<file path="config.mk">
export PLATFORM = asap7
export DESIGN_NAME = decode_ctrl_stage
export DESIGN_NICKNAME = d
export VERILOG_FILES = /design/src/rtl/ctrl_pkg.sv /design/src/rtl/instr_decoder.sv /design/src/rtl/decode_ctrl_stage.sv
export SDC_FILE = /design/constraint.sdc
export NUM_CORES = 1
export LEC_CHECK = 0
export BUFFER_PORTS_ARGS = -buffer_cell BUFx2_ASAP7_75t_R
export CORE_MARGIN = 1
export CORE_UTILIZATION = 40
export CORNER = WC
export DETAILED_ROUTE_END_ITERATION = 8
export PLACE_DENSITY = 0.63
export SETUP_SLACK_MARGIN = 20.0
export SYNTH_ARGS = -nofsm -noshare
export SYNTH_HDL_FRONTEND = slang
export SYNTH_SLANG_ARGS = --single-unit
</file>
<file path="constraint.sdc">
# times in ps, capacitances in fF
create_clock -name clk -period 485 [get_ports clk]
set_input_delay 72.75 -clock clk [delete_from_list [all_inputs] [get_ports clk]]
set_output_delay 72.75 -clock clk [all_outputs]
set_load 5 [all_outputs]
</file>
<file path="src/rtl/ctrl_pkg.sv">
// ============================================================
// ctrl_pkg: RV32I opcodes, ALU/result encodings and the ID/EX control bundle
// Revision: 1.0
// ============================================================
`default_nettype none

package ctrl_pkg;

  localparam int unsigned c_ALU_W = 4;

  localparam logic [6:0] c_OPC_OP     = 7'h33;
  localparam logic [6:0] c_OPC_OP_IMM = 7'h13;
  localparam logic [6:0] c_OPC_LOAD   = 7'h03;
  localparam logic [6:0] c_OPC_STORE  = 7'h23;
  localparam logic [6:0] c_OPC_BRANCH = 7'h63;
  localparam logic [6:0] c_OPC_JAL    = 7'h6F;
  localparam logic [6:0] c_OPC_JALR   = 7'h67;
  localparam logic [6:0] c_OPC_LUI    = 7'h37;
  localparam logic [6:0] c_OPC_AUIPC  = 7'h17;

  typedef enum logic [c_ALU_W-1:0] {
    ALU_ADD    = 4'd0,
    ALU_SUB    = 4'd1,
    ALU_AND    = 4'd2,
    ALU_OR     = 4'd3,
    ALU_XOR    = 4'd4,
    ALU_SLT    = 4'd5,
    ALU_SLTU   = 4'd6,
    ALU_SLL    = 4'd7,
    ALU_SRL    = 4'd8,
    ALU_SRA    = 4'd9,
    ALU_PASS_B = 4'd10
  } alu_op_e;

  typedef enum logic [1:0] {
    RES_ALU = 2'd0,
    RES_MEM = 2'd1,
    RES_PC4 = 2'd2
  } result_src_e;

  typedef struct packed {
    alu_op_e     alu_ctrl;
    logic        alu_src;
    logic        alu_a_pc;
    result_src_e result_src;
    logic        reg_write;
    logic        mem_write;
    logic        mem_read;
    logic [2:0]  mem_size;
    logic        branch;
    logic        jump;
    logic        jalr;
    logic [2:0]  branch_cond;
    logic        illegal;
  } ctrl_t;

  // alt selects SUB/SRA; callers mask it for encodings where it must be ignored
  function automatic alu_op_e alu_from_funct3(input logic [2:0] f3, input logic alt);
    case (f3)
      3'b000:  return alt ? ALU_SUB : ALU_ADD;
      3'b001:  return ALU_SLL;
      3'b010:  return ALU_SLT;
      3'b011:  return ALU_SLTU;
      3'b100:  return ALU_XOR;
      3'b101:  return alt ? ALU_SRA : ALU_SRL;
      3'b110:  return ALU_OR;
      default: return ALU_AND;
    endcase
  endfunction

endpackage

`default_nettype wire

</file>
<file path="src/rtl/instr_decoder.sv">
// ============================================================
// instr_decoder: combinational RV32I word -> control bundle, immediate, indices
// Revision: 1.0
// ============================================================
`default_nettype none

module instr_decoder
  import ctrl_pkg::*;
#(
  parameter int XLEN = 32
) (
  input  logic [31:0]     instr_i,
  output ctrl_t           ctrl_o,
  output logic [XLEN-1:0] imm_o,
  output logic [4:0]      rs1_o,
  output logic [4:0]      rs2_o,
  output logic [4:0]      rd_o,
  output logic            uses_rs1_o,
  output logic            uses_rs2_o
);

  logic [6:0]  opc;
  logic [2:0]  f3;
  logic        alt;
  logic [31:0] imm32;

  assign opc   = instr_i[6:0];
  assign f3    = instr_i[14:12];
  assign alt   = instr_i[30];
  assign rd_o  = instr_i[11:7];
  assign rs1_o = instr_i[19:15];
  assign rs2_o = instr_i[24:20];
  assign imm_o = XLEN'($signed(imm32));

  always_comb begin
    ctrl_o     = '0;
    imm32      = '0;
    uses_rs1_o = 1'b1;
    uses_rs2_o = 1'b0;
    case (opc)
      c_OPC_OP: begin
        ctrl_o.alu_ctrl  = alu_from_funct3(f3, alt);
        ctrl_o.reg_write = 1'b1;
        uses_rs2_o       = 1'b1;
      end
      c_OPC_OP_IMM: begin
        ctrl_o.alu_ctrl  = alu_from_funct3(f3, alt & (f3 == 3'b101));
        ctrl_o.alu_src   = 1'b1;
        ctrl_o.reg_write = 1'b1;
        imm32            = {{20{instr_i[31]}}, instr_i[31:20]};
      end
      c_OPC_LOAD: begin
        ctrl_o.alu_src    = 1'b1;
        ctrl_o.result_src = RES_MEM;
        ctrl_o.reg_write  = 1'b1;
        ctrl_o.mem_read   = 1'b1;
        ctrl_o.mem_size   = f3;
        imm32             = {{20{instr_i[31]}}, instr_i[31:20]};
      end
      c_OPC_STORE: begin
        ctrl_o.alu_src   = 1'b1;
        ctrl_o.mem_write = 1'b1;
        ctrl_o.mem_size  = f3;
        uses_rs2_o       = 1'b1;
        imm32            = {{20{instr_i[31]}}, instr_i[31:25], instr_i[11:7]};
      end
      c_OPC_BRANCH: begin
        uses_rs2_o = 1'b1;
        if (f3[2:1] == 2'b01) begin
          ctrl_o.illegal = 1'b1;
        end else begin
          ctrl_o.alu_ctrl    = ALU_SUB;
          ctrl_o.branch      = 1'b1;
          ctrl_o.branch_cond = f3;
          imm32 = {{19{instr_i[31]}}, instr_i[31], instr_i[7], instr_i[30:25],
                   instr_i[11:8], 1'b0};
        end
      end
      c_OPC_JAL: begin
        uses_rs1_o        = 1'b0;
        ctrl_o.alu_src    = 1'b1;
        ctrl_o.alu_a_pc   = 1'b1;
        ctrl_o.result_src = RES_PC4;
        ctrl_o.reg_write  = 1'b1;
        ctrl_o.jump       = 1'b1;
        imm32 = {{11{instr_i[31]}}, instr_i[31], instr_i[19:12], instr_i[20],
                 instr_i[30:21], 1'b0};
      end
      c_OPC_JALR: begin
        ctrl_o.alu_src    = 1'b1;
        ctrl_o.result_src = RES_PC4;
        ctrl_o.reg_write  = 1'b1;
        ctrl_o.jump       = 1'b1;
        ctrl_o.jalr       = 1'b1;
        imm32             = {{20{instr_i[31]}}, instr_i[31:20]};
      end
      c_OPC_LUI: begin
        uses_rs1_o       = 1'b0;
        ctrl_o.alu_ctrl  = ALU_PASS_B;
        ctrl_o.alu_src   = 1'b1;
        ctrl_o.reg_write = 1'b1;
        imm32            = {instr_i[31:12], 12'b0};
      end
      c_OPC_AUIPC: begin
        uses_rs1_o       = 1'b0;
        ctrl_o.alu_src   = 1'b1;
        ctrl_o.alu_a_pc  = 1'b1;
        ctrl_o.reg_write = 1'b1;
        imm32            = {instr_i[31:12], 12'b0};
      end
      default: begin
        ctrl_o.illegal = 1'b1;
      end
    endcase
    // x0 is hardwired; never let a write to it leave the stage
    if (instr_i[11:7] == 5'd0) ctrl_o.reg_write = 1'b0;
  end

endmodule

`default_nettype wire

</file>
<file path="src/rtl/decode_ctrl_stage.sv">
// ============================================================
// decode_ctrl_stage: ID/EX pipeline register with valid/ready, load-use bubbles, flush
// Revision: 1.0
// ============================================================
`default_nettype none

module decode_ctrl_stage
  import ctrl_pkg::*;
#(
  parameter int XLEN           = 32,
  parameter int ALUCTRL_W      = 4,
  parameter int LOAD_USE_STALL = 1
) (
  input  logic                 clk,
  input  logic                 rst,
  input  logic                 id_valid,
  input  logic [31:0]          id_instr,
  input  logic [XLEN-1:0]      id_pc,
  output logic                 id_ready,
  input  logic                 flush,
  input  logic                 ex_ready,
  output logic                 ex_valid,
  output logic [XLEN-1:0]      ex_pc,
  output logic [XLEN-1:0]      ex_imm,
  output logic [4:0]           ex_rs1,
  output logic [4:0]           ex_rs2,
  output logic [4:0]           ex_rd,
  output logic [ALUCTRL_W-1:0] ex_alu_ctrl,
  output logic                 ex_alu_src,
  output logic                 ex_alu_a_pc,
  output logic [1:0]           ex_result_src,
  output logic                 ex_reg_write,
  output logic                 ex_mem_write,
  output logic                 ex_mem_read,
  output logic [2:0]           ex_mem_size,
  output logic                 ex_branch,
  output logic                 ex_jump,
  output logic                 ex_jalr,
  output logic [2:0]           ex_branch_cond,
  output logic                 ex_illegal,
  output logic                 hazard_stall
);

  ctrl_t           dec_ctrl;
  logic [XLEN-1:0] dec_imm;
  logic [4:0]      dec_rs1, dec_rs2, dec_rd;
  logic            dec_uses_rs1, dec_uses_rs2;

  instr_decoder #(.XLEN(XLEN)) u_dec (
    .instr_i    (id_instr),
    .ctrl_o     (dec_ctrl),
    .imm_o      (dec_imm),
    .rs1_o      (dec_rs1),
    .rs2_o      (dec_rs2),
    .rd_o       (dec_rd),
    .uses_rs1_o (dec_uses_rs1),
    .uses_rs2_o (dec_uses_rs2)
  );

  logic            valid_q, valid_d;
  ctrl_t           ctrl_q, ctrl_d;
  logic [XLEN-1:0] pc_q, pc_d, imm_q, imm_d;
  logic [4:0]      rs1_q, rs1_d, rs2_q, rs2_d, rd_q, rd_d;
  logic            advance, hazard;

  assign advance = !valid_q || ex_ready;

  // The load in EX has not produced data yet; a dependent word must wait one cycle
  assign hazard = (LOAD_USE_STALL != 0) && valid_q && ctrl_q.mem_read && (rd_q != 5'd0)
                  && id_valid
                  && ((dec_uses_rs1 && (dec_rs1 == rd_q)) || (dec_uses_rs2 && (dec_rs2 == rd_q)));

  assign id_ready     = flush || (advance && !hazard);
  assign hazard_stall = hazard && advance && !flush;

  always_comb begin
    valid_d = valid_q;
    ctrl_d  = ctrl_q;
    pc_d    = pc_q;
    imm_d   = imm_q;
    rs1_d   = rs1_q;
    rs2_d   = rs2_q;
    rd_d    = rd_q;
    if (flush) begin
      valid_d = 1'b0;
    end else if (advance) begin
      if (hazard) begin
        valid_d = 1'b0;
      end else begin
        valid_d = id_valid;
        ctrl_d  = dec_ctrl;
        pc_d    = id_pc;
        imm_d   = dec_imm;
        rs1_d   = dec_rs1;
        rs2_d   = dec_rs2;
        rd_d    = dec_rd;
      end
    end
  end

  always_ff @(posedge clk or posedge rst) begin
    if (rst) begin
      valid_q <= 1'b0;
      ctrl_q  <= '0;
      pc_q    <= '0;
      imm_q   <= '0;
      rs1_q   <= '0;
      rs2_q   <= '0;
      rd_q    <= '0;
    end else begin
      valid_q <= valid_d;
      ctrl_q  <= ctrl_d;
      pc_q    <= pc_d;
      imm_q   <= imm_d;
      rs1_q   <= rs1_d;
      rs2_q   <= rs2_d;
      rd_q    <= rd_d;
    end
  end

  assign ex_valid       = valid_q;
  assign ex_pc          = pc_q;
  assign ex_imm         = imm_q;
  assign ex_rs1         = rs1_q;
  assign ex_rs2         = rs2_q;
  assign ex_rd          = rd_q;
  assign ex_alu_ctrl    = ALUCTRL_W'(ctrl_q.alu_ctrl);
  assign ex_alu_src     = ctrl_q.alu_src;
  assign ex_alu_a_pc    = ctrl_q.alu_a_pc;
  assign ex_result_src  = ctrl_q.result_src;
  assign ex_reg_write   = ctrl_q.reg_write;
  assign ex_mem_write   = ctrl_q.mem_write;
  assign ex_mem_read    = ctrl_q.mem_read;
  assign ex_mem_size    = ctrl_q.mem_size;
  assign ex_branch      = ctrl_q.branch;
  assign ex_jump        = ctrl_q.jump;
  assign ex_jalr        = ctrl_q.jalr;
  assign ex_branch_cond = ctrl_q.branch_cond;
  assign ex_illegal     = ctrl_q.illegal;

endmodule

`default_nettype wire

</file>
==> results_tabular.tex, run 1 <==
\begin{tabular}{lr}
\hline
Metric & Value \\
\hline
\multicolumn{2}{l}{\textbf{GRT}} \\
\quad Via count of the first global-routing pass & 6514 \\
\quad Pin count of the biggest net entering global routing & between 40 and 50 \\
\quad Gr usage total & 0.09952 \\
\quad Overflow left after global routing & 0 \\
\quad Global-route wire length before repair & between 3000 and 4000 um \\
\multicolumn{2}{l}{\textbf{STA}} \\
\quad Number of failing hold endpoints at the final stage & 0 \\
\quad Share of the clock period used by the worst path & 1.225 \\
\quad Max Clock Freq & 1683 MHz \\
\quad Final setup fails & 100 \\
\quad Transition time of the tightest slew-check pin & 143.8 ps \\
\quad Skew final & 6.231 ps \\
\quad Setup slack of the critical path after layout & -109.3 ps \\
\quad Setup repair after global routing missed its margin & yes \\
\quad Max\_slew headroom & 0.5506 \\
\quad Total negative setup slack & -3855 ps \\
\quad Max-slew violation count & 0 \\
\quad Final worst path period need & 594.3 ps \\
\multicolumn{2}{l}{\textbf{Clock network}} \\
\quad Clock tree from TritonCTS & built \\
\quad TritonCTS Sinks & 99 \\
\quad Insertion delay of the later-clocked pin in the worst-skew pair & 97 ps \\
\quad Register clock-pin slew on the reported worst setup and hold paths & between 40 and 50 ps \\
\quad Buffers from clock root to sink, at most & 2 \\
\quad Clock buffers created by TritonCTS & 9 \\
\quad CTS root buf & BUFx4\_ASAP7\_75t\_R \\
\quad H-Tree Level Count & 3 \\
\multicolumn{2}{l}{\textbf{Die}} \\
\quad Die H & 16.67 um \\
\quad Row count & 54 \\
\quad I/O pins & 172 \\
\quad Width of the chip & 16.67 um \\
\quad Initial standard-cell utilization of the core & 0.4034 \\
\quad Core region area & 213.4 sq um \\
\quad Total die area & 277.8 sq um \\
\multicolumn{2}{l}{\textbf{Final layout}} \\
\quad Diodes inserted & 0 \\
\quad Share of final-layout standard cells stronger than drive strength 1 & 0.4736 \\
\quad Area occupied by registers & 37.53 sq um \\
\quad Final-layout fill cell count & 1168 \\
\quad Final Net Count & 991 \\
\quad Number of non-filler instances in the completed layout & 1035 \\
\quad Post-Route Utilization & 0.5528 \\
\quad Synth-to-Final Area Change & 37.03\% \\
\quad Area taken by multi-input logic gates & 39.63 sq um \\
\multicolumn{2}{l}{\textbf{Yosys}} \\
\quad Biggest area consumer among synthesized cells & DFFASRHQNx1\_ASAP7\_75t\_R \\
\quad Yosys top cell area share & 0.4360 \\
\quad Leading cell types by total area after synthesis & DFFASRHQNx1\_ASAP7\_75t\_R 44\%, OA21x2\_ASAP7\_75t\_R 7.9\%, OR4x1\_ASAP7\_75t\_R 6.8\% \\
\quad Syn Std Cell Area & approximately 86 sq um \\
\quad Sequential-to-total area share from yosys stat & 0.4360 \\
\quad Flop and latch count out of synthesis & 99 \\
\quad Mapped Avg Cell Area & 0.1451 sq um \\
\quad Count of mapped cells out of synthesis & 593 \\
\quad Main flop type after synthesis & DFFASRHQNx1\_ASAP7\_75t\_R \\
\quad Ranking of synthesized cells by instance count & 112 x INVx1\_ASAP7\_75t\_R, 99 x DFFASRHQNx1\_ASAP7\_75t\_R, 67 x OA21x2\_ASAP7\_75t\_R \\
\quad Number of warning messages in the yosys log & 1 \\
\quad Top-count cell post-synth & INVx1\_ASAP7\_75t\_R \\
\quad Async set-reset flop share out of synthesis & 1.000 \\
\quad Library cells used by synthesis & 33 \\
\multicolumn{2}{l}{\textbf{Detailed routing}} \\
\quad DRC violations left & 0 \\
\quad Routed length per placed instance & 2.275 um \\
\quad Initial DRC count & 226 \\
\quad Number of routed nets with antenna violations & 0 \\
\quad Via Count & 7235 \\
\quad Total wire length & 2355 um \\
\quad Drt first pass iters & 4 \\
\quad Vias per Instance & 6.990 \\
\multicolumn{2}{l}{\textbf{Worst setup path}} \\
\quad Biggest fanout along the worst timing path & 6 \\
\quad Crit end category & output port \\
\quad Setup slack on the worst flop-to-flop path & -54 ps \\
\quad Data required time of the critical path & 412 ps \\
\quad Worst reg2reg path startpoint & ex\_rd[1] \\
\quad Critical R2R Capture & ex\_imm[1] \\
\quad Reg2reg path depth & 10 \\
\quad Category of the worst setup path launch point & register \\
\quad Classification of the worst setup path & register to output port \\
\quad Data arrival time of the critical path & 522 ps \\
\multicolumn{2}{l}{\textbf{Power}} \\
\quad Worst IR Drop VDD & 1341 uV \\
\quad Cell Pwr Density & approximately 3800 nW/um\^{}2 \\
\quad Standby leakage power & 1421 nW \\
\quad PnR Total Power & approximately 450 uW \\
\multicolumn{2}{l}{\textbf{Placement}} \\
\quad Placed cell count & 976 \\
\quad Detailed-placement wirelength estimate & 1668 um \\
\quad Port buffer count & 171 \\
\quad Placer's final routability congestion estimate & approximately 0.57 \\
\multicolumn{2}{l}{\textbf{Worst hold path}} \\
\quad Path category of the worst min-delay check & input pin to register \\
\quad Hold Crit Start & flush \\
\quad Hold Path Sink & ex\_valid \\
\quad Hold Path Stages & 3 \\
\multicolumn{2}{l}{\textbf{Run status}} \\
\quad Failing checks & negative setup slack \\
\quad Outcome & finished, violations left \\
\multicolumn{2}{l}{\textbf{Job}} \\
\quad Total of max-cap violations & 0 \\
\hline
\end{tabular}
## cell type report
class	instances	area share
multi-input combinational	329	0.3360
sequential	99	0.3182
timing repair buffer	272	0.2250
inverter	112	0.04203
tie	99	0.03672
tap	108	0.02670
clock buffer	10	0.008406
clock inverter	6	0.006923
## flip-flops by register name, indices dropped and copies added (netlist names), 3 cells and up
name,count
ex_mem_size,3
ex_imm,32
ex_rd,5
ex_alu_ctrl,4
ex_rs2,5
ex_rs1,5
ex_pc,32
ex_branch_cond,3
## per-layer routing
metal	wire, um	vias up	track usage
M2	892	3985	0.2377
M7	0	-	0
M4	260	112	0.03490
M6	0	0	0
M5	92	0	0.02788
M1	-	2635	-
M3	1108	503	0.1887
## placed cells by master (no fill, tap or decap), types with 15 or more instances in the layout
cell / count
AND4x1_ASAP7_75t_R: 15
BUFx2_ASAP7_75t_R: 216
OA21x2_ASAP7_75t_R: 67
AOI21x1_ASAP7_75t_R: 19
BUFx12f_ASAP7_75t_R: 27
AND2x2_ASAP7_75t_R: 18
AO21x1_ASAP7_75t_R: 18
DFFASRHQNx1_ASAP7_75t_R: 99
BUFx6f_ASAP7_75t_R: 18
TIEHIx1_ASAP7_75t_R: 99
INVx1_ASAP7_75t_R: 110
OA31x2_ASAP7_75t_R: 24
OR4x1_ASAP7_75t_R: 57
## per-stage QoR
step	setup slack (ps)	hold slack (ps)	instance area [sq um]
2_1_floorplan	-39.63	61.69	91.66
3_3_place_gp	-20.61	87.41	107.0
3_5_place_dp	-26.70	86.14	107.0
4_1_cts	-113.0	0.5365	115.7
5_1_grt	-127.0	6.492	117.9
6_report	-109.3	10.71	117.9
## logic make-up (layout without fill, tap and decap cells)
logic type | count (synthesis) | after routing | share of synthesized area
compound gates | 158 | 158 | 0.2446
other cells | 1 | 99 | 0.0005082
flops | 99 | 99 | 0.4360
xor+xnor | 18 | 18 | 0.03354
buf+inv | 165 | 400 | 0.1081
simple gates | 152 | 153 | 0.1772
## critical path, cell delays in order, from the launching register on
cell                     delay [ps]
DFFASRHQNx1_ASAP7_75t_R         122
XNOR2x2_ASAP7_75t_R              68
OR5x1_ASAP7_75t_R                69
OR4x1_ASAP7_75t_R                68
AND3x1_ASAP7_75t_R               30
OR2x2_ASAP7_75t_R                36
BUFx6f_ASAP7_75t_R               30
## power breakdown
| part | switching [mW] | total [mW] | internal (mW) |
|---|---|---|---|
| clock network | 0.0688 | 0.103 | 0.0344 |
| registers | 0.00850 | 0.180 | 0.172 |
| logic | 0.0951 | 0.170 | 0.0741 |
| total | 0.172 | 0.454 | 0.280 |
## what timing repair did
action	4_1_cts	5_1_grt
pin swaps	50	19
hold endpoints to repair	36	2
setup buffers	17	7
hold buffers	5	2
gates resized for setup	87	23
cloned	12	4
endpoints found under the setup margin	100	101
## worst max-delay path by stage
stage                     slack [ps]     start  depth (start not counted)                end
final                           -109  ex_rd[0]                          6           id_ready
after global routing            -127  ex_rd[0]                          6           id_ready
after detailed placement         -27  ex_rd[0]                          7  ex_branch_cond[0]
after floorplan                  -40  ex_rd[4]                          6           id_ready
after CTS                       -113  ex_rd[2]                          6           id_ready
after global placement           -21  ex_rd[0]                          7         ex_imm[10]
Note: power is estimated with default switching activity, not from simulation.
==> run 2: changes to the inputs <==
--- a/config.mk
+++ b/config.mk
@@ -7,10 +7,10 @@
 export LEC_CHECK = 0
 export BUFFER_PORTS_ARGS = -buffer_cell BUFx2_ASAP7_75t_R
 export CORE_MARGIN = 1
-export CORE_UTILIZATION = 40
+export CORE_UTILIZATION = 30
 export CORNER = WC
 export DETAILED_ROUTE_END_ITERATION = 8
-export PLACE_DENSITY = 0.63
+export PLACE_DENSITY = 0.5
 export SETUP_SLACK_MARGIN = 20.0
 export SYNTH_ARGS = -nofsm -noshare
 export SYNTH_HDL_FRONTEND = slang
==> run 2 against run 1 <==
  * The run still ends with negative setup slack unresolved
  * Wire length up 7.8%
  * Setup slack better by 3.4 ps
  * Cell count up 1.1%
  * First-iteration DRC count down 38%
  * Sequential share of layout area up 0.70 points
==> results_tabular.tex, run 2 (synthesis results as in run 1) <==
\begin{tabular}{lr}
\hline
Metric & Value \\
\hline
\multicolumn{2}{l}{\textbf{GRT}} \\
\quad Pin count of the biggest net entering global routing & 43 (-2.3\%) \\
\quad Gr usage total & 0.08543 (-0.01409) \\
\quad Via count of the first global-routing pass & 6586 (+1.1\%) \\
\quad Global-route wire length before repair & 3792 um (+8.0\%) \\
\quad Overflow left after global routing & 0 (unchanged) \\
\multicolumn{2}{l}{\textbf{Detailed routing}} \\
\quad Routed length per placed instance & 2.427 um (+6.7\%) \\
\quad DRT M2 WL & 992 um (+11\%) \\
\quad Routed length on M3 & 1180 um (+6.5\%) \\
\quad Number of routed nets with antenna violations & 0 (unchanged) \\
\quad Vias per Instance & 6.828 (-2.3\%) \\
\quad Total wire length & 2539 um (+7.8\%) \\
\quad Routed wire length on M4 & 272 um (+4.6\%) \\
\quad Initial DRC count & 139 (-38\%) \\
\quad Highest Signal Layer & M5 \\
\quad Drt first pass iters & 4 (unchanged) \\
\quad Via Count & 7142 (-1.3\%) \\
\quad DRC violations left & 0 (unchanged) \\
\multicolumn{2}{l}{\textbf{Final layout}} \\
\quad Number of non-filler instances in the completed layout & 1046 (+1.1\%) \\
\quad Post-Route Utilization & 0.4078 (-0.1449) \\
\quad Synth-to-Final Area Change & 34.07\% \\
\quad Final Net Count & 986 (-0.50\%) \\
\quad Share of final-layout standard cells stronger than drive strength 1 & 0.4707 (-0.002855) \\
\quad Commonest cells after routing, fill and taps aside & 224 x BUFx2\_ASAP7\_75t\_R, 110 x INVx1\_ASAP7\_75t\_R, 99 x DFFASRHQNx1\_ASAP7\_75t\_R, 99 x TIEHIx1\_ASAP7\_75t\_R, 67 x OA21x2\_ASAP7\_75t\_R \\
\quad Diodes inserted & 0 (unchanged) \\
\quad Most common library cell in the layout ignoring fill and taps & BUFx2\_ASAP7\_75t\_R \\
\multicolumn{2}{l}{\textbf{Placement}} \\
\quad Placer's final routability congestion estimate & 0.5435 (-4.4\%) \\
\quad Port buffer count & 171 (unchanged) \\
\quad Detailed-placement wirelength estimate & 1764 um (+5.8\%) \\
\quad Placed cell count & 999 (+2.4\%) \\
\multicolumn{2}{l}{\textbf{Worst setup path}} \\
\quad Crit path cell chain & BUFx6f, XNOR2x2, OR5x1, OR4x1, AND3x1, OR2x2, BUFx6f \\
\quad Data arrival time of the critical path & 518 ps (-3 ps) \\
\quad Cell with the most instances on the worst path & BUFx6f\_ASAP7\_75t\_R \\
\quad Slowest cell on crit path & DFFASRHQNx1\_ASAP7\_75t\_R \\
\quad Critical R2R Capture & ex\_result\_src[0] \\
\quad Number of gates on the worst path with buffers counted & 7 (+1) \\
\quad Classification of the worst setup path & register to output port \\
\quad Worst setup endpoint & id\_ready \\
\quad Worst reg2reg path startpoint & ex\_rd[4] \\
\quad Crit end category & output port \\
\quad Biggest fanout along the worst timing path & 6 (unchanged) \\
\quad Data required time of the critical path & 412 ps (about the same) \\
\quad Top Family by Delay on Critical Path & simple AND/OR/NAND/NOR gates \\
\quad Slowest stage delay, CP & 93 ps (-29 ps) \\
\quad Category of the worst setup path launch point & register \\
\quad Reg2reg path depth & 7 (-3) \\
\quad CP Launch Point & ex\_rd[2] \\
\quad Setup slack on the worst flop-to-flop path & -51 ps (+3 ps) \\
\quad Number of buffer and inverter stages on the critical path & 2 (+1) \\
\multicolumn{2}{l}{\textbf{Worst hold path}} \\
\quad Path category of the worst min-delay check & input pin to register \\
\multicolumn{2}{l}{\textbf{STA}} \\
\quad Setup slack of the critical path after layout & -105.9 ps (+3.385 ps) \\
\quad Skew final & 9.518 ps (+3.286 ps) \\
\quad Transition time of the tightest slew-check pin & 144.6 ps (+0.8199 ps) \\
\quad Final setup fails & 101 (+1.0\%) \\
\quad Final worst path period need & 590.9 ps (-3.385 ps) \\
\quad Total negative setup slack & -3687 ps (+168.2 ps) \\
\quad Max Clock Freq & 1692 MHz (+0.57\%) \\
\quad Worst-case hold slack & 10.54 ps (-0.1709 ps) \\
\quad Setup repair after global routing missed its margin & yes \\
\quad Share of the clock period used by the worst path & 1.218 (-0.006979) \\
\quad Max-slew violation count & 0 (unchanged) \\
\quad Max\_slew headroom & 0.5480 (-0.002563) \\
\quad Number of failing hold endpoints at the final stage & 0 (unchanged) \\
\multicolumn{2}{l}{\textbf{Die}} \\
\quad Width of the chip & 18.94 um (+14\%) \\
\quad Core region area & 282.9 sq um (+33\%) \\
\quad Row count & 62 (+15\%) \\
\quad I/O pins & 172 (unchanged) \\
\quad Total die area & 358.6 sq um (+29\%) \\
\quad Die H & 18.94 um (+14\%) \\
\quad Initial standard-cell utilization of the core & 0.3042 (-0.09919) \\
\multicolumn{2}{l}{\textbf{Clock network}} \\
\quad H-Tree Level Count & 3 (unchanged) \\
\quad Clock buffers created by TritonCTS & 9 (unchanged) \\
\quad Clock tree from TritonCTS & built \\
\quad CTS root buf & BUFx4\_ASAP7\_75t\_R \\
\quad Buffers from clock root to sink, at most & 2 (unchanged) \\
\quad Insertion delay of the later-clocked pin in the worst-skew pair & 100 ps (+3 ps) \\
\quad Register clock-pin slew on the reported worst setup and hold paths & 43 ps (-4 ps) \\
\quad TritonCTS Sinks & 99 (unchanged) \\
\multicolumn{2}{l}{\textbf{Job}} \\
\quad Total of max-cap violations & 0 (unchanged) \\
\multicolumn{2}{l}{\textbf{Power}} \\
\quad Standby leakage power & 1252 nW (-12\%) \\
\quad Worst IR Drop VDD & 1382 uV (+3.0\%) \\
\quad Cell Pwr Density & 4007 nW/um\^{}2 (+4.1\%) \\
\quad PnR Total Power & 462.4 uW (+1.9\%) \\
\multicolumn{2}{l}{\textbf{Run status}} \\
\quad Outcome & finished, violations left \\
\quad Failing checks & negative setup slack \\
\hline
\end{tabular}
run 2: timing repair:
action	CTS	global route
setup buffers	11	0
setup endpoints to repair	101	101
hold buffers	5	2
hold endpoints to repair	37	2
pin swaps	14	3
cloned	12	1
gates resized for setup	56	4
run 2: how the worst min path moves through the flow:
stage | start | end | slack (ps) | cells past startpoint
2_1_floorplan | flush | ex_valid | 62 | 1
3_3_place_gp | ex_mem_size[1] | ex_mem_size[1] | 86 | 1
3_5_place_dp | ex_mem_size[2] | ex_mem_size[2] | 85 | 1
4_1_cts | id_instr[29] | ex_imm[29] | 0.7 | 3
5_1_grt | flush | ex_valid | 4 | 3
6_report | flush | ex_valid | 11 | 3
run 2: layout make-up:
type,count,area (sq um)
clock buffers,13,1.545
clock inverters,3,0.2333
fillers,1522,167.6
inverters,112,4.957
multi-input cells,329,39.73
flip-flops and latches,99,37.53
well taps,124,3.616
tie cells,99,4.330
repair buffers,267,23.44
run 2: metal layers:
metal	vias to the layer above	track usage
M7	-	0
M3	412	0.1640
M4	98	0.04134
M2	4007	0.1919
M6	0	0
M1	2625	-
M5	0	0.02297
run 2: stage by stage:
step	setup slack (ps)	instance area (sq um)
after floorplan	-39.63	91.66
after global placement	-25.73	108.1
after detailed placement	-26.52	108.1
after CTS	-111.5	114.9
after global routing	-124.8	115.4
final	-105.9	115.4
run 2: power breakdown:
group,internal [mW],switching [mW]
logic,0.0744,0.0964
clock network,0.0475,0.0634
registers,0.172,0.00763
total,0.294,0.167
run 2: worst reg2reg max path, delay by kind of cell, from the launching register on:
| kind | cells | stage delay [ps] |
|---|---|---|
| compound gates | 1 | 23 |
| xor+xnor | 1 | 68 |
| buf+inv | 2 | 96 |
| simple gates | 3 | 195 |
| flops | 1 | 120 |
==> run 3: changes to the inputs <==
--- a/config.mk
+++ b/config.mk
@@ -6,11 +6,12 @@
 export NUM_CORES = 1
 export LEC_CHECK = 0
 export BUFFER_PORTS_ARGS = -buffer_cell BUFx2_ASAP7_75t_R
+export CAP_MARGIN = 20
 export CORE_MARGIN = 1
 export CORE_UTILIZATION = 30
 export CORNER = WC
 export DETAILED_ROUTE_END_ITERATION = 8
-export PLACE_DENSITY = 0.5
+export PLACE_DENSITY = 0.49
 export SETUP_SLACK_MARGIN = 20.0
 export SYNTH_ARGS = -nofsm -noshare
 export SYNTH_HDL_FRONTEND = slang
==> constraint.sdc (replaced) <==
# times in ps, capacitances in fF
create_clock -name clk -period 568 [get_ports clk]
set_input_delay 85.2 -clock clk [delete_from_list [all_inputs] [get_ports clk]]
set_output_delay 85.2 -clock clk [all_outputs]
set_load 5 [all_outputs]
==> run 3 against run 2 <==
  * The run still ends with negative setup slack unresolved
  * Clock power is 12% lower
  * Power is 16% lower
  * Critical path depth stayed put
  * Sequential power is 15% lower
  * First-iteration DRC count is 5.8% lower
  * Largest power group unchanged
==> results_tabular.tex, run 3 (synthesis results as in run 1) <==
\begin{tabular}{lr}
\hline
Metric & Value \\
\hline
\multicolumn{2}{l}{\textbf{Run status}} \\
\quad Outcome & finished, violations left \\
\quad Failing checks & negative setup slack \\
\multicolumn{2}{l}{\textbf{Clock network}} \\
\quad Buffers from clock root to sink, at most & 2 (unchanged) \\
\quad Clock buffers created by TritonCTS & 9 (unchanged) \\
\quad CTS root buf & BUFx4\_ASAP7\_75t\_R \\
\quad Insertion delay of the later-clocked pin in the worst-skew pair & 98 ps (-2 ps) \\
\quad H-Tree Level Count & 3 (unchanged) \\
\quad Clock tree from TritonCTS & built \\
\quad TritonCTS Sinks & 99 (unchanged) \\
\quad Register clock-pin slew on the reported worst setup and hold paths & 45 ps (+3 ps) \\
\multicolumn{2}{l}{\textbf{GRT}} \\
\quad Gr usage total & 0.07948 (-0.005947) \\
\quad Overflow left after global routing & 0 (unchanged) \\
\quad Pin count of the biggest net entering global routing & 58 (+35\%) \\
\quad Global-route wire length before repair & 3595 um (-5.2\%) \\
\quad Via count of the first global-routing pass & 6361 (-3.4\%) \\
\multicolumn{2}{l}{\textbf{Die}} \\
\quad Core region area & 282.9 sq um (unchanged) \\
\quad Total die area & 358.6 sq um (unchanged) \\
\quad I/O pins & 172 (unchanged) \\
\quad Die H & 18.94 um (unchanged) \\
\quad Initial standard-cell utilization of the core & 0.3042 (unchanged) \\
\quad Row count & 62 (unchanged) \\
\quad Width of the chip & 18.94 um (unchanged) \\
\multicolumn{2}{l}{\textbf{STA}} \\
\quad Setup repair after global routing missed its margin & yes \\
\quad Max-slew violation count & 0 (unchanged) \\
\quad Share of the clock period used by the worst path & 1.071 \\
\quad Final setup fails & 2 (-98\%) \\
\quad Final worst path period need & 608.6 ps \\
\quad Max Clock Freq & between 1500 and 2000 MHz \\
\quad Transition time of the tightest slew-check pin & 225.0 ps (+80.37 ps) \\
\quad Worst-case hold slack & 16.22 ps (+5.676 ps) \\
\quad Setup slack of the critical path after layout & -40.57 ps (+65.31 ps) \\
\quad Number of failing hold endpoints at the final stage & 0 (unchanged) \\
\quad Skew final & 7.452 ps (-2.066 ps) \\
\quad Max\_slew headroom & 0.2969 (-0.2511) \\
\multicolumn{2}{l}{\textbf{Worst setup path}} \\
\quad Data arrival time of the critical path & 523 ps (+5 ps) \\
\quad Biggest fanout along the worst timing path & 6 (unchanged) \\
\quad Category of the worst setup path launch point & register \\
\quad Crit path cell chain & BUFx3, XNOR2x2, OR5x1, OR4x1, AND3x1, OR2x2, BUFx6f \\
\quad Slowest cell on crit path & DFFASRHQNx1\_ASAP7\_75t\_R \\
\quad Slowest stage delay, CP & 88 ps (-5 ps) \\
\quad Crit end category & output port \\
\quad Classification of the worst setup path & register to output port \\
\quad Data required time of the critical path & 483 ps (+71 ps) \\
\multicolumn{2}{l}{\textbf{Detailed routing}} \\
\quad DRT M2 WL & 984 um (-0.81\%) \\
\quad Vias per Instance & 6.924 (+1.4\%) \\
\quad Routed length on M3 & 1124 um (-4.7\%) \\
\quad Via Count & 6903 (-3.3\%) \\
\quad Total wire length & 2410 um (-5.1\%) \\
\quad Number of routed nets with antenna violations & 0 (unchanged) \\
\quad Initial DRC count & 131 (-5.8\%) \\
\quad DRC violations left & 0 (unchanged) \\
\quad Drt first pass iters & 4 (unchanged) \\
\quad Routed length per placed instance & 2.417 um (-0.42\%) \\
\quad Routed wire length on M4 & 208 um (-24\%) \\
\multicolumn{2}{l}{\textbf{Worst hold path}} \\
\quad Path category of the worst min-delay check & input pin to register \\
\multicolumn{2}{l}{\textbf{Final layout}} \\
\quad Most common library cell in the layout ignoring fill and taps & BUFx2\_ASAP7\_75t\_R \\
\quad Synth-to-Final Area Change & 26.65\% \\
\quad Final-layout fill cell count & 1527 (+0.33\%) \\
\quad Commonest cells after routing, fill and taps aside & 193 x BUFx2\_ASAP7\_75t\_R, 110 x INVx1\_ASAP7\_75t\_R, 99 x DFFASRHQNx1\_ASAP7\_75t\_R, 99 x TIEHIx1\_ASAP7\_75t\_R, 67 x OA21x2\_ASAP7\_75t\_R \\
\quad Share of final-layout standard cells stronger than drive strength 1 & 0.4399 (-0.03085) \\
\quad Post-Route Utilization & 0.3852 (-0.02257) \\
\quad Diodes inserted & 0 (unchanged) \\
\quad Final Net Count & 937 (-5.0\%) \\
\multicolumn{2}{l}{\textbf{Job}} \\
\quad Total of max-cap violations & 0 (unchanged) \\
\multicolumn{2}{l}{\textbf{Placement}} \\
\quad Minimum setup slack after placement & 23.87 ps (+50.38 ps) \\
\quad Placer's final routability congestion estimate & 0.5495 (+1.1\%) \\
\quad Detailed-placement wirelength estimate & 1743 um (-1.2\%) \\
\quad Port buffer count & 171 (unchanged) \\
\multicolumn{2}{l}{\textbf{Power}} \\
\quad Cell Pwr Density & 3582 nW/um\^{}2 (-11\%) \\
\quad Worst IR Drop VDD & 1052 uV (-24\%) \\
\quad Standby leakage power & 1072 nW (-14\%) \\
\hline
\end{tabular}
## run 3: cell count changes in the layout (fill, tap and decap cells not counted), sizes merged
cell and delta:
AND3 -1, BUF -49, INV +1
## run 3: power breakdown
group | switching [mW] | total (mW) | internal, mW
Sequential | 0.00642 | 0.153 | 0.147
Clock | 0.0575 | 0.0974 | 0.0398
Combinational | 0.0808 | 0.140 | 0.0582
Total | 0.145 | 0.390 | 0.245
## run 3: critical path: cells and delay by family, from the launching register on
kind | cells | cell delay [ps]
buffers and inverters | 2 | 69
and+or+nand+nor | 4 | 211
DFF | 1 | 88
xor gates and xnor gates | 1 | 56
## run 3: area by class of cell
class / instances / area [sq um] / area share
clock buffer: 12 / 1.443 / 0.01324
clock inverter: 4 / 0.3937 / 0.003612
inverter: 112 / 4.957 / 0.04548
multi-input combinational: 328 / 39.57 / 0.3630
sequential: 99 / 37.53 / 0.3443
tap: 124 / 3.616 / 0.03317
tie: 99 / 4.330 / 0.03973
timing repair buffer: 219 / 17.16 / 0.1574
## run 3: worst paths after layout
kind,slack [ps],startpoint,to,cells past startpoint
min,16,id_instr[28],ex_imm[28],3
max in group asynchronous,369,rst,ex_imm[7],3
min in group asynchronous,32,rst,ex_pc[21],2
max reg2reg,25,ex_rd[3],ex_imm[3],8
min reg2reg,85,ex_mem_size[1],ex_mem_size[1],1
max,-41,ex_rd[2],id_ready,7
## run 3: timing repair
item / in CTS / in global routing
hold buffers: 1 / 0
setup endpoints to repair: 3 / 44
pin swaps: 9 / 11
gates resized for setup: 16 / 9
setup buffers: 13 / 8
hold endpoints to repair: 1 / 0
## run 3: routing by layer
layer,part of all wire,vias up,GRT usage
M1,-,2525,-
M2,0.41,3885,0.1825
M3,0.47,396,0.1530
M4,0.086,97,0.03312
M5,0.039,0,0.02172
M6,0,0,0
M7,0,-,0
## run 3: through the flow
step	instances	instance area (sq um)	power [mW]	TNS (ps)
global route	997	109.0	0.4036	-84.19
floorplan	691	90.41	0.2565	0
CTS	989	108.0	0.3912	-63.47
detailed placement	959	104.6	0.2926	0
finish	997	109.0	0.3905	-56.23
global placement	959	104.6	0.2924	0
